### src/rtl/ps2_key_receiver_if.sv
// Bundles the PS/2 line inputs and the CPU-facing key port of ps2_key_receiver.
// master is the receiver side, slave is the keyboard/CPU side that drives it.
interface ps2_key_receiver_if;
    logic       PS2_CLK;
    logic       DATA_PS2;
    logic       key_pop;
    logic       key_ready;
    logic [7:0] mem_key;
    logic       key_ext;
    logic       key_break;
    logic       overflow;
    logic       frame_err;

    modport master (
        input  PS2_CLK, DATA_PS2, key_pop,
        output key_ready, mem_key, key_ext, key_break, overflow, frame_err
    );

    modport slave (
        output PS2_CLK, DATA_PS2, key_pop,
        input  key_ready, mem_key, key_ext, key_break, overflow, frame_err
    );
endinterface

### src/rtl/ps2_key_receiver.sv
// PS/2 keyboard receiver: frames bytes off the PS/2 lines, folds E0/F0 prefixes into
// flags and queues decoded keys in a show-ahead FIFO read by the CPU.
module ps2_key_receiver #(
    parameter int CLK_HZ      = 50_000_000,
    parameter int TIMEOUT_US  = 2000,
    parameter int FIFO_DEPTH  = 4,
    parameter int SYNC_STAGES = 2
) (
    input logic                 clk,
    input logic                 rst,
    ps2_key_receiver_if.master  bus
);
    localparam int TIMEOUT_CYCLES = CLK_HZ / 1_000_000 * TIMEOUT_US;
    localparam int TW = $clog2(TIMEOUT_CYCLES + 1);
    localparam int AW = $clog2(FIFO_DEPTH);

    typedef enum logic [1:0] {IDLE, DATA, PARITY, STOP} state_t;

    state_t                 state, state_nxt;
    logic [SYNC_STAGES-1:0] clk_sync, data_sync;
    logic                   clk_prev, fall, data_bit;
    logic [7:0]             shift_reg;
    logic [2:0]             bit_cnt;
    logic                   parity_ok;
    logic [TW-1:0]          to_cnt;
    logic                   timeout;
    logic                   byte_valid, byte_valid_nxt;
    logic                   frame_err, frame_err_nxt;
    logic                   ext_pend, brk_pend;
    logic                   push, push_eff, pop_eff, empty, full, overflow;
    logic [9:0]             push_entry, head;
    logic [9:0]             mem [FIFO_DEPTH];
    logic [AW:0]            wr_ptr, rd_ptr;

    // Lines idle high, so the synchronisers reset to 1 to avoid a false fall after reset.
    always_ff @(posedge clk or negedge rst) begin
        if (!rst) begin
            clk_sync  <= '1;
            data_sync <= '1;
            clk_prev  <= 1'b1;
        end else begin
            clk_sync  <= {clk_sync[SYNC_STAGES-2:0], bus.PS2_CLK};
            data_sync <= {data_sync[SYNC_STAGES-2:0], bus.DATA_PS2};
            clk_prev  <= clk_sync[SYNC_STAGES-1];
        end
    end

    assign fall     = clk_prev & ~clk_sync[SYNC_STAGES-1];
    assign data_bit = data_sync[SYNC_STAGES-1];
    assign timeout  = (state != IDLE) && (to_cnt == TW'(TIMEOUT_CYCLES)) && !fall;

    always_comb begin
        state_nxt      = state;
        byte_valid_nxt = 1'b0;
        frame_err_nxt  = 1'b0;
        if (timeout) begin
            state_nxt     = IDLE;
            frame_err_nxt = 1'b1;
        end else if (fall) begin
            case (state)
                IDLE:    if (!data_bit) state_nxt = DATA;
                DATA:    if (bit_cnt == 3'd7) state_nxt = PARITY;
                PARITY:  state_nxt = STOP;
                STOP: begin
                    if (data_bit && parity_ok) byte_valid_nxt = 1'b1;
                    else                       frame_err_nxt  = 1'b1;
                    state_nxt = IDLE;
                end
                default: state_nxt = IDLE;
            endcase
        end
    end

    always_ff @(posedge clk or negedge rst) begin
        if (!rst) begin
            state      <= IDLE;
            byte_valid <= 1'b0;
            frame_err  <= 1'b0;
        end else begin
            state      <= state_nxt;
            byte_valid <= byte_valid_nxt;
            frame_err  <= frame_err_nxt;
        end
    end

    // shift_reg keeps the received byte through the byte_valid cycle for the decoder.
    always_ff @(posedge clk or negedge rst) begin
        if (!rst) begin
            shift_reg <= '0;
            bit_cnt   <= '0;
            parity_ok <= 1'b0;
            to_cnt    <= '0;
        end else begin
            if (state == IDLE || fall) to_cnt <= '0;
            else if (!timeout)         to_cnt <= to_cnt + TW'(1);
            if (fall) begin
                case (state)
                    IDLE:    bit_cnt <= '0;
                    DATA: begin
                        shift_reg <= {data_bit, shift_reg[7:1]};
                        bit_cnt   <= bit_cnt + 3'd1;
                    end
                    PARITY:  parity_ok <= ^{shift_reg, data_bit};
                    default: ;
                endcase
            end
        end
    end

    assign push       = byte_valid && (shift_reg != 8'hE0) && (shift_reg != 8'hF0);
    assign push_entry = {ext_pend, brk_pend, shift_reg};

    always_ff @(posedge clk or negedge rst) begin
        if (!rst) begin
            ext_pend <= 1'b0;
            brk_pend <= 1'b0;
        end else if (frame_err) begin
            ext_pend <= 1'b0;
            brk_pend <= 1'b0;
        end else if (byte_valid) begin
            case (shift_reg)
                8'hE0:   ext_pend <= 1'b1;
                8'hF0:   brk_pend <= 1'b1;
                default: begin
                    ext_pend <= 1'b0;
                    brk_pend <= 1'b0;
                end
            endcase
        end
    end

    // Pointers carry one extra bit so full and empty are distinguishable.
    assign empty    = (wr_ptr == rd_ptr);
    assign full     = (wr_ptr[AW] != rd_ptr[AW]) && (wr_ptr[AW-1:0] == rd_ptr[AW-1:0]);
    assign pop_eff  = bus.key_pop && !empty;
    assign push_eff = push && (!full || pop_eff);

    always_ff @(posedge clk) begin
        if (push_eff) mem[wr_ptr[AW-1:0]] <= push_entry;
    end

    always_ff @(posedge clk or negedge rst) begin
        if (!rst) begin
            wr_ptr   <= '0;
            rd_ptr   <= '0;
            overflow <= 1'b0;
        end else begin
            if (push_eff)                 wr_ptr   <= wr_ptr + (AW+1)'(1);
            if (pop_eff)                  rd_ptr   <= rd_ptr + (AW+1)'(1);
            if (push && full && !pop_eff) overflow <= 1'b1;
        end
    end

    assign head          = mem[rd_ptr[AW-1:0]];
    assign bus.key_ready = !empty;
    assign bus.mem_key   = empty ? 8'h00 : head[7:0];
    assign bus.key_ext   = !empty && head[9];
    assign bus.key_break = !empty && head[8];
    assign bus.overflow  = overflow;
    assign bus.frame_err = frame_err;
endmodule

### src/flat_wrapper.sv
// flat-port wrapper written by rule: the top's interface ports become plain ports
module ps2_key_receiver_flat 
#(
    parameter int CLK_HZ      = 50_000_000,
    parameter int TIMEOUT_US  = 2000,
    parameter int FIFO_DEPTH  = 4,
    parameter int SYNC_STAGES = 2
)
  (clk, rst, bus_PS2_CLK, bus_DATA_PS2, bus_key_pop, bus_key_ready, bus_mem_key, bus_key_ext, bus_key_break, bus_overflow, bus_frame_err);
  ps2_key_receiver_if bus_i ();
  input logic clk;
  input logic rst;
  input wire logic [$bits(bus_i.PS2_CLK)-1:0] bus_PS2_CLK;
  input wire logic [$bits(bus_i.DATA_PS2)-1:0] bus_DATA_PS2;
  input wire logic [$bits(bus_i.key_pop)-1:0] bus_key_pop;
  output wire logic [$bits(bus_i.key_ready)-1:0] bus_key_ready;
  output wire logic [$bits(bus_i.mem_key)-1:0] bus_mem_key;
  output wire logic [$bits(bus_i.key_ext)-1:0] bus_key_ext;
  output wire logic [$bits(bus_i.key_break)-1:0] bus_key_break;
  output wire logic [$bits(bus_i.overflow)-1:0] bus_overflow;
  output wire logic [$bits(bus_i.frame_err)-1:0] bus_frame_err;
  assign bus_i.PS2_CLK = bus_PS2_CLK;
  assign bus_i.DATA_PS2 = bus_DATA_PS2;
  assign bus_i.key_pop = bus_key_pop;
  assign bus_key_ready = bus_i.key_ready;
  assign bus_mem_key = bus_i.mem_key;
  assign bus_key_ext = bus_i.key_ext;
  assign bus_key_break = bus_i.key_break;
  assign bus_overflow = bus_i.overflow;
  assign bus_frame_err = bus_i.frame_err;
  ps2_key_receiver #(.CLK_HZ(CLK_HZ), .TIMEOUT_US(TIMEOUT_US), .FIFO_DEPTH(FIFO_DEPTH), .SYNC_STAGES(SYNC_STAGES)) u_core (.clk(clk), .rst(rst), .bus(bus_i));
endmodule
### config.mk
export PLATFORM = ihp-sg13g2
export DESIGN_NAME = ps2_key_receiver_flat
export DESIGN_NICKNAME = d
export VERILOG_FILES = /design/src/rtl/ps2_key_receiver_if.sv /design/src/rtl/ps2_key_receiver.sv /design/src/flat_wrapper.sv
export SDC_FILE = /design/constraint.sdc
export NUM_CORES = 1
export LEC_CHECK = 0
export BUFFER_PORTS_ARGS = -buffer_cell sg13g2_buf_2
export CAP_MARGIN = 15
export CORE_ASPECT_RATIO = 0.8
export CORE_MARGIN = 35
export CORE_UTILIZATION = 60
export DETAILED_ROUTE_END_ITERATION = 10
export MAX_ROUTING_LAYER = Metal4
export PLACE_DENSITY_LB_ADDON = 0.08
export RECOVER_POWER = 25
export REMOVE_ABC_BUFFERS = 1
export SETUP_SLACK_MARGIN = 0.1
export SYNTH_ARGS = -nofsm -noshare
export SYNTH_HDL_FRONTEND = slang
export SYNTH_SLANG_ARGS = --single-unit
### constraint.sdc
create_clock -name clk -period 1.3 [get_ports clk]
set_input_delay 0.195 -clock clk [delete_from_list [all_inputs] [get_ports clk]]
set_output_delay 0.195 -clock clk [all_outputs]
set_load 0.01 [all_outputs]
* Yosys cells after proc, flatten, opt, wreduce, memory -nomap -nowiden
Memory sizes are Yosys's and may differ from the RTL's.
Index checks and enable logic that the tools add are counted.
W data, S select, Z words.
** Storage, ports and cells
- Logic and storage cells :: 94
- Memory bits (writable) :: 40
- Input port bits :: 5
- Memories kept :: 1
- Bits in registers :: 47
- Output and inout bits :: 13
** Memory list
- u_core.mem :: words 4, bits a word 10, rd ports 1, clocked after memory_dff 0, wr ports 1, RTL line ps2_key_receiver.sv:32 : logic [9:0] mem [FIFO_DEPTH];
** Cells by class
- Add/subtract/negate cells :: 4
- Reductions and logical operators :: 30
- Multiplexer cells :: 25
- Bitwise gates (word level) :: 2
- Equal/unequal tests :: 17
** Operator list (count)
- $mux W17 :: 2
- $add A17 B1 Y17 const B :: 1
- $eq A17 B17 Y1 const B :: 1
- $eq A8 B8 Y1 const B :: 2
- $ne A8 B8 Y1 const B :: 2
- $mux W1 :: 14
- $logic_and A1 B1 Y1 :: 12
- $reduce_and A2 Y1 :: 5
- $add A3 B1 Y3 const B :: 3
- $reduce_xor A9 Y1 :: 1
- $mux W2 :: 4
- $mux W8 :: 1
- $pmux W2 S4 :: 1
- $reduce_bool A2 Y1 :: 4
- $pmux W3 S2 :: 1
- $eq A2 B2 Y1 const B :: 2
- $logic_not A1 Y1 :: 4
- $ne A2 B1 Y1 const B :: 2
- $pmux W1 S2 :: 2
- $eq A3 B3 Y1 :: 1
- $eq A3 B3 Y1 const B :: 1
- $ne A3 B1 Y1 const B :: 1
- $ne A3 B3 Y1 const B :: 1
- $reduce_and A3 Y1 :: 1
- 8 further kinds :: 9

* Longest topological paths before layout
Gate-level depths: netlist (run 1).
- Depth in word-level cells :: 7
- Mapped depth :: 7
- Depth with buffers taken out :: 5

* Least setup slack after synthesis (run 1)
Ideal clock, no wire load.
- Kind :: register -> output
- Start point :: register u_core.rd_ptr[0]
- End point :: output port bus_mem_key[0]
- Required time :: 1.105 ns
- Buffers on the path :: 2
- Path slack :: 0.173 ns
- Arrival time :: 0.932 ns
- Cell stages (with the launch flop) :: 5
- Cells stage by stage :: dfrbpq_1 buf_8 buf_1 mux4_1 and2_1
** Between the ends
- Word-level cells in the longest chain between the ends :: 2
- Elaborated cells on any way between the ends :: 3
- Those cells by class :: eq/ne: 1; mux: 1; memory: 1
** RTL lines
- from (decl) :: RTL line ps2_key_receiver.sv:33 : logic [AW:0] wr_ptr, rd_ptr;
- from (signal assigned) :: RTL line ps2_key_receiver.sv:149 : if (pop_eff) rd_ptr <= rd_ptr + (AW+1)'(1);
- $mem_v2 Z4 W10 / $eq A3 B3 Y1 (equally long branches)
- $mux W8 * :: RTL line ps2_key_receiver.sv:156 : assign bus.mem_key = empty ? 8'h00 : head[7:0];
- to (decl) :: RTL line flat_wrapper.sv:17 : output wire logic [$bits(bus_i.mem_key)-1:0] bus_mem_key;
Mark *: on every way between the ends. The rest lies on a longest branch, timed or not.

* Worst setup path in the final report (run 1)
- Start point :: register u_core.rd_ptr[0]
- End point :: output port bus_mem_key[3]
Same word-level chain as after synthesis.

==> out/results.ini, run 1 <==
[outcome]
outcome=finished with violations
violations=max-fanout violations, negative setup slack

[clock_network]
cts_max_level=4
clock_latency_ns=0.33
clk_pin_slew_ns=0.03
cts_root_buffer=buf_4
cts_sinks=87
clock_path_buffers=2
cts_tree=done
numCtsBuffers=17

[global_route]
grt_max_degree=17
busiest_layer=Metal2
grt.total_usage=0.0691
grt_pass1_wl_um=18500
grt_use_metal3=0.0881
overflow=0
antenna_found_initial=0
grt_pass1_vias=2811
metal2_usage=0.115
use_metal4=0

[floorplanning]
die_h_um=168
chipWidth_um=193
rows=25
core_um2=11600
die_area_um2=32500
nWellTaps=0
io_pins=18
initial_core_util=0.626

[power]
ir_drop_v=0.0110
p_switching_w=0.00165
seqPwrFrac=0.557
swShare=0.217
p_comb_frac=0.229
leakagePower_nw=243
power.internal_w=0.00593
power_density_nw_per_um2=880
clkPwrFrac=0.214

[setup_path]
critPathArrivalTime_ns=1.12
path_cells=xor2_1, nor2_1, nand2_2, buf_8, and2_1, buf_2
cp_slowest_cell=dfrbpq_2
worstSetupEndpointType=output port
max_stage_delay_ns=0.21
cp_max_fo=6
cp.required_ns=1.11
critPathKind=register to output port
startpoint_type=register
critPathBufInv=2
crit_family=simple AND/OR/NAND/NOR gates

[placed_design]
hpwlAfterDp_um=8470
io_buffers=17
gp_congestion=0.592
placed_area_um2=7860

[synth]
synthCells=317
synth_top_area_cell=dfrbpq_1
yosys-top-cells-count=87 x dfrbpq_1, 47 x mux2_1, 25 x nor2_1
synth_seq_area_share=0.586
synth_seq_cells=87
yosys.cell_count.top_type=dfrbpq_1
synth_ff_type=dfrbpq_1
ys_warn_count=1
syn_area_um2=7270
synthTopCellsByArea=dfrbpq_1 59%, mux2_1 12%, mux4_1 5.2%
ys_types=30
syn_area_per_cell_um2=22.9
synth_top_area_share=0.586

[finish]
largest_reg_flops=40
diodes=0
fin_area_um2=8610
nets=435
syn_to_final_growth_pct=18.5
drive_gt1_frac=0.140

[hold_path]
hold_path.class=input pin to register

[sta]
fin_crit_ns=1.31
drv_fanout=1
slew_headroom=0.891
final-hold-violation-count=0
worst-slew-pin-transition_ns=0.273
layout_setup_ws_ns=-0.0147
skew_ns=0.00202
max_freq_ghz=0.761
setup_viol=3
slew_violations=0
rsz0062_at_grt=true
hold_ws_ns=0.0754
period_share=1.01

[job]
cap_violations=0

[detailed_routing]
first_pass_iters=4
antenna_left=0
post_drt_wl_per_cell_um=26.8
drt_iter0_markers=109
drc=0
routed_wl_um=11700
num_vias=2560
viasPerCell=5.86

-- stage by stage --
step,instances,total power (W),utilization,worst slack [ns],TNS [ns]
final,437,0.00758,0.742,-0.0147,-0.0251
after global routing,437,0.00788,0.742,-0.0877,-0.784
after CTS,434,0.00762,0.738,-0.0115,-0.0139
after detailed placement,396,0.00582,0.677,0.0308,0
after global placement,396,0.00578,0.677,0.101,0
after floorplan,343,0.00534,-,-0.247,-8.63
-- tightest hold or removal path, cell delays in order --
cell     delay (ns)
buf_2          0.08
nand2_1        0.05
xnor2_1        0.05
-- path summary, 6_finish.rpt --
check / from / slack, ns / endpoint / cells after the start
hold reg to reg: u_core.data_sync[0]$_DFF_PN1_ / 0.20 / u_core.data_sync[1]$_DFF_PN1_ / 0
setup / recovery: u_core.rd_ptr[0]$_DFFE_PN0P_ / -0.01 / bus_mem_key[3] / 6
setup reg to reg: u_core.rd_ptr[0]$_DFFE_PN0P_ / 0.05 / u_core.mem[3][2]$_DFFE_PP_ / 7
hold / removal: bus_key_pop / 0.08 / u_core.rd_ptr[0]$_DFFE_PN0P_ / 3
min in group asynchronous: rst / 0.22 / u_core.wr_ptr[1]$_DFFE_PN0P_ / 1
max in group asynchronous: rst / 0.58 / u_core.to_cnt[9]$_DFFE_PN0P_ / 3
-- cell type report --
type                            count  area (um2)
Inverter                           12        65.3
Sequential cell                    87        4270
Clock inverter                      9        49.0
Tie cell                           40         290
Multi-Input combinational cell    204        2790
Timing Repair Buffer               68         755
Fill cell                         489        3000
Clock buffer                       17         392
-- kinds of logic (layout without fill, tap and decap cells) --
| group | Yosys count | count (layout) | share of synthesized area |
|---|---|---|---|
| simple gates | 99 | 99 | 0.124 |
| compound gates | 16 | 16 | 0.0225 |
| mux | 57 | 57 | 0.170 |
| flops | 87 | 87 | 0.586 |
| xor+xnor | 32 | 32 | 0.0639 |
| other cells | 1 | 40 | 0.000999 |
| buf+inv | 25 | 106 | 0.0325 |
-- power groups by stage --
stage	clock [W]	sequential, W	combinational, W
floorplan	0	0.00439	0.000955
global placement	0	0.00423	0.00155
detailed placement	0	0.00425	0.00157
CTS	0.00166	0.00422	0.00175
global route	0.00176	0.00425	0.00188
finish	0.00162	0.00422	0.00174
-- metal layers --
| metal | part of all wire | wire length, um |
|---|---|---|
| Metal5 | 0 | 0 |
| Metal4 | 0.0036 | 42 |
| Metal2 | 0.52 | 6110 |
| Metal3 | 0.47 | 5560 |
-- cell usage in the layout, fill, tap and decap left out, types with 7 or more instances in the layout --
cell type  instances
buf_8             28
dfrbpq_1          85
tiehi             40
buf_1             34
nor2_1            25
xor2_1            10
nand2b_1           7
mux2_1            47
mux4_1            10
and2_1            13
buf_2             18
nand2_1           15
xnor2_1           22
inv_1             21
nor3_1             9
-- repair_timing --
item	4_1_cts	5_1_grt
pin swaps	5	6
setup buffers	10	3
endpoints found under the setup margin	32	60
hold buffers	2	0
endpoints found under the hold margin	2	0
resized for setup	26	8
No activity file was read; power rests on OpenSTA's default activity.
==> run 2, diff against run 1 <==
--- a/config.mk
+++ b/config.mk
@@ -7,13 +7,14 @@
 export LEC_CHECK = 0
 export BUFFER_PORTS_ARGS = -buffer_cell sg13g2_buf_2
 export CAP_MARGIN = 15
+export CELL_PAD_IN_SITES_DETAIL_PLACEMENT = 0
+export CELL_PAD_IN_SITES_GLOBAL_PLACEMENT = 1
 export CORE_ASPECT_RATIO = 0.8
 export CORE_MARGIN = 35
-export CORE_UTILIZATION = 60
+export CORE_UTILIZATION = 55
 export DETAILED_ROUTE_END_ITERATION = 10
 export MAX_ROUTING_LAYER = Metal4
 export PLACE_DENSITY_LB_ADDON = 0.08
-export RECOVER_POWER = 25
 export REMOVE_ABC_BUFFERS = 1
 export SETUP_SLACK_MARGIN = 0.1
 export SYNTH_ARGS = -nofsm -noshare
==> constraint.sdc (replaced) <==
create_clock -name clk -period 1.7 [get_ports clk]
set_input_delay 0.255 -clock clk [delete_from_list [all_inputs] [get_ports clk]]
set_output_delay 0.255 -clock clk [all_outputs]
set_load 0.01 [all_outputs]
==> run 2 against run 1 <==
The run ends with max-fanout violations unresolved; final cell count down 5.9%; wire length down 11%; largest cell class unchanged; combinational power down 41%; power down 26%; core utilization down 9.1 points; clock skew up 0.0029 ns; sequential share of layout area up 2.5 points; setup slack better by 0.24 ns; die area up 5.5%; highest routed layer unchanged; count of clock-buffer cells in the layout unchanged; via count down 6.9%; sequential power down 21%.
==> out/results.ini, run 2 (same netlist as run 1, synthesis figures left out) <==
[setup_path]
startpoint_type=register
cp_slowest_cell=mux4_1
path_cells=buf_1, mux4_1, and2_1, buf_2
cp_max_fo=6
critPathArrivalTime_ns=1.21
worstSetupStartpoint=u_core.rd_ptr[0]$_DFFE_PN0P_
max_stage_delay_ns=0.29
r2r-end=u_core.mem[2][3]$_DFFE_PP_
rrSetupSlack_ns=0.30
critPathKind=register to output port
worstSetupEndpointType=output port
critPathCapture=bus_mem_key[4]
cp.required_ns=1.44
r2r_start=u_core.wr_ptr[0]$_DFFE_PN0P_
r2r_cells=6

[power]
power_w=0.00558
power_density_nw_per_um2=681
clkPwrFrac=0.222
p_switching_w=0.00117
power.internal_w=0.00441
seqPwrFrac=0.595
swShare=0.209
p_comb_frac=0.183
leakagePower_nw=320
ir_drop_v=0.0162

[clock_network]
cts_root_buffer=buf_4
clk_pin_slew_ns=0.04
clock_latency_ns=0.33
cts_tree=done
cts_sinks=87
clock_path_buffers=2
numCtsBuffers=17
cts_max_level=4

[sta]
slew_violations=0
slew_headroom=0.903
skew_ns=0.00496
drv_fanout=1
rsz0062_at_grt=false
setup_viol=0
worst-slew-pin-transition_ns=0.243
period_share=0.865
fin_crit_ns=1.47
final-hold-violation-count=0
finalSetupTns_ns=0
max_freq_ghz=0.680

[outcome]
violations=max-fanout violations
outcome=finished with violations

[finish]
diodes=0
layout_common_cells=87 x dfrbpq_1, 47 x mux2_1, 40 x tiehi
syn_to_final_growth_pct=12.7
drive_gt1_frac=0.114
nets=409
largest_reg_flops=40
final_common_cell=dfrbpq_1

[detailed_routing]
routed_wl_um=10500
post_drt_wl_per_cell_um=25.5
drt_iter0_markers=104
drc=0
antenna_left=0
num_vias=2384
viasPerCell=5.80
first_pass_iters=4

[placed_design]
io_buffers=17
hpwlAfterDp_um=7740
gp_congestion=0.582

[global_route]
grt_pass1_wl_um=16800
grt_max_degree=17
overflow=0
grt.total_usage=0.0584
grt_pass1_vias=2627
antenna_found_initial=0

[floorplanning]
initial_core_util=0.577
chipWidth_um=199
nWellTaps=0
io_pins=18
core_um2=12600
die_h_um=173
die_area_um2=34300
rows=26

[hold_path]
hold_path.class=input pin to register

[job]
cap_violations=0

[run 2: changes by cell type in the layout (fill, tap and decap cells not counted), sizes merged]
cell	change
buf	-25
dlygate4sd3	-1
[run 2: per-layer routing]
metal	GRT usage	wire length [um]	vias to the layer above
Metal4	0	34	0
Metal5	-	0	-
Metal3	0.0790	5180	10
Metal1	-	-	1313
Metal2	0.0914	5260	1061
[run 2: repair_timing]
item / 4_1_cts / 5_1_grt
setup buffers: 0 / 1
hold buffers: 0 / 1
endpoints found under the setup margin: 7 / 7
hold endpoints to repair: 0 / 1
gates resized for setup: 3 / 2
[run 2: metrics by stage]
step | worst slack [ns] | utilization | instance area [um2] | instances | hold slack, ns
floorplan | 0.153 | - | 7380 | 343 | 0.184
global placement | 0.354 | 0.612 | 7710 | 383 | 0.184
detailed placement | 0.330 | 0.612 | 7710 | 383 | 0.184
CTS | 0.150 | 0.648 | 8160 | 409 | 0.0116
global route | 0.123 | 0.651 | 8190 | 411 | 0.00567
finish | 0.230 | 0.651 | 8190 | 411 | 0.0353
[run 2: worst min-delay path by stage]
stage,start,end,slack [ns],cells past startpoint
after floorplan,u_core.clk_sync[0]$_DFF_PN1_,u_core.clk_sync[1]$_DFF_PN1_,0.18,0
after global placement,u_core.data_sync[0]$_DFF_PN1_,u_core.data_sync[1]$_DFF_PN1_,0.18,0
after detailed placement,u_core.data_sync[0]$_DFF_PN1_,u_core.data_sync[1]$_DFF_PN1_,0.18,0
after CTS,bus_PS2_CLK,u_core.clk_sync[0]$_DFF_PN1_,0.01,2
after global routing,bus_DATA_PS2,u_core.data_sync[0]$_DFF_PN1_,0.006,2
final,bus_DATA_PS2,u_core.data_sync[0]$_DFF_PN1_,0.04,2
[run 2: final cells by class]
type	instances	area (um2)
inverter	12	65.3
clock buffer	17	392
tie	40	290
timing repair buffer	42	368
sequential	87	4260
clock inverter	9	49.0
fill	597	4400
multi-input combinational	204	2770
[run 2: power by group through the flow]
stage / Sequential, W / Combinational (W) / Clock, W
floorplan: 0.00336 / 0.000730 / 0
detailed placement: 0.00335 / 0.00100 / 0
finish: 0.00332 / 0.00102 / 0.00124
global route: 0.00335 / 0.00110 / 0.00134
global placement: 0.00335 / 0.000993 / 0
CTS: 0.00332 / 0.00101 / 0.00127
[run 2: worst max-delay path, delay by kind of cell (launching register included)]
kind                   cells  cell delay, ns
buffers and inverters      2            0.30
flip-flops                 1            0.21
multiplexers               1            0.29
AND/OR/NAND/NOR            1            0.08
==> run 3, diff against run 2 <==
==> constraint.sdc (replaced) <==
create_clock -name clk -period 1.7 [get_ports clk]
set_input_delay 0.34 -clock clk [delete_from_list [all_inputs] [get_ports clk]]
set_output_delay 0.34 -clock clk [all_outputs]
set_load 0.01 [all_outputs]
==> run 3 against run 2 <==
Count of clock-buffer cells in the layout stayed put; sequential cell count stayed put; die area stayed put; via count is 0.92% higher; non-clock buffer count is 4 higher; largest cell class unchanged; largest power group unchanged; design area is 0.71% higher; hold slack better by 0.073 ns; register-to-register slack hardly changed; the run still ends with max-fanout violations unresolved; sequential share of layout area is 0.37 points lower; setup slack worse by 0.030 ns; power is 1.3% higher; critical path type unchanged.
==> out/results.ini, run 3 (same netlist as run 1, synthesis figures left out) <==
[outcome]
outcome=finished with violations
violations=max-fanout violations

[floorplanning]
die_h_um=173
rows=26
initial_core_util=0.577
io_pins=18
die_area_um2=34300
chipWidth_um=199
nWellTaps=0
core_um2=12600

[global_route]
busiest_layer=Metal2
grt.total_usage=0.0587
overflow=0
grt_max_degree=17
metal2_usage=0.0937
antenna_found_initial=0
grt_use_metal3=0.0779
grt_pass1_wl_um=16900
grt_pass1_vias=2641
use_metal4=0

[finish]
drive_gt1_frac=0.125
final_core_util=0.655
nets=413
largest_reg_flops=40
multi_input_area_um2=2770
diodes=0
seq_area_um2=4260
syn_to_final_growth_pct=13.5
layout.cells.non_filler=415
fill_cells=600
layout_common_cells=87 x dfrbpq_1, 47 x mux2_1, 40 x tiehi
final_common_cell=dfrbpq_1

[sta]
fin_crit_ns=1.50
period_share=0.882
drv_fanout=1
finalSetupTns_ns=0
final-hold-violation-count=0
max_freq_ghz=0.667
slew_headroom=0.905
setup_viol=0
hold_ws_ns=0.108
slew_violations=0
worst-slew-pin-transition_ns=0.238
rsz0062_at_grt=false
skew_ns=0.00491

[clock_network]
clk_pin_slew_ns=0.03
cts_tree=done
clock_path_buffers=2
cts_root_buffer=buf_4
numCtsBuffers=17
clock_latency_ns=0.34
cts_sinks=87
cts_max_level=4

[setup_path]
critPathBufInv=3
cp_slowest_cell=mux4_1
critPathKind=register to output port
max_stage_delay_ns=0.23
cp_max_fo=6
startpoint_type=register
worstSetupEndpointType=output port
critPathArrivalTime_ns=1.16
crit_family=buffers and inverters
path_cells=buf_8, buf_4, mux4_1, and2_1, buf_2
cp.required_ns=1.36

[detailed_routing]
routed_wl_um=10700
first_pass_iters=4
drt_iter0_markers=82
num_vias=2406
post_drt_wl_per_cell_um=25.8
drc=0
viasPerCell=5.80
antenna_left=0

[job]
cap_violations=0

[placed_design]
gp_congestion=0.580
dp_cells=385
io_buffers=17
hpwlAfterDp_um=7820

[power]
ir_drop_v=0.00420
leakagePower_nw=318
power_density_nw_per_um2=685
power_w=0.00566

[hold_path]
hold_path.class=input pin to register

-- run 3: power breakdown --
part | switching (W) | internal [W]
Sequential | 0.000211 | 0.00310
Clock | 0.000518 | 0.000726
Combinational | 0.000465 | 0.000637
Total | 0.00119 | 0.00446
-- run 3: area by class of cell --
cell class	count	share of cell area
flip-flops and latches	87	0.516
clock buffers	17	0.0475
multi-input cells	204	0.335
repair buffers	46	0.0517
tie cells	40	0.0352
inverters	12	0.00792
clock inverters	9	0.00594
-- run 3: metal layers --
metal	wire length, um	part of all wire	vias to the layer above
Metal2	5420	0.51	1074
Metal3	5240	0.49	7
Metal1	-	-	1325
Metal4	31	0.0029	0
Metal5	0	0	-
-- run 3: per-stage QoR --
stage | setup WS (ns) | cell area (um2)
3_3_place_gp | 0.288 | 7730
4_1_cts | 0.102 | 8200
2_1_floorplan | 0.153 | 7380
3_5_place_dp | 0.249 | 7730
6_report | 0.200 | 8250
5_1_grt | 0.109 | 8250
-- run 3: repair_timing --
item | CTS | global route
hold buffers | 0 | 0
setup endpoints to repair | 10 | 6
pin swaps | 0 | 1
cloned | 0 | 0
setup buffers | 0 | 4
resized for setup | 7 | 0
-- run 3: final timing paths --
| check | slack (ns) | end | start | depth (start not counted) |
|---|---|---|---|---|
| min reg2reg | 0.19 | u_core.clk_sync[1]$_DFF_PN1_ | u_core.clk_sync[0]$_DFF_PN1_ | 0 |
| max in group asynchronous | 1.04 | u_core.state[1]$_DFFE_PN0P_ | rst | 3 |
| min | 0.11 | u_core.clk_sync[0]$_DFF_PN1_ | bus_PS2_CLK | 2 |
| min in group asynchronous | 0.20 | u_core.to_cnt[12]$_DFFE_PN0P_ | rst | 1 |
| max reg2reg | 0.29 | u_core.mem[2][9]$_DFFE_PP_ | u_core.wr_ptr[0]$_DFFE_PN0P_ | 7 |
| max | 0.20 | bus_key_ext | u_core.rd_ptr[0]$_DFFE_PN0P_ | 5 |
-- run 3: worst register-to-register path, stage delays in order, from the launching register on --
cell	delay, ns
dfrbpq_1	0.25
xor2_1	0.16
buf_1	0.10
nor4_2	0.05
nor4_1	0.15
and2_1	0.22
buf_2	0.18
mux2_1	0.18
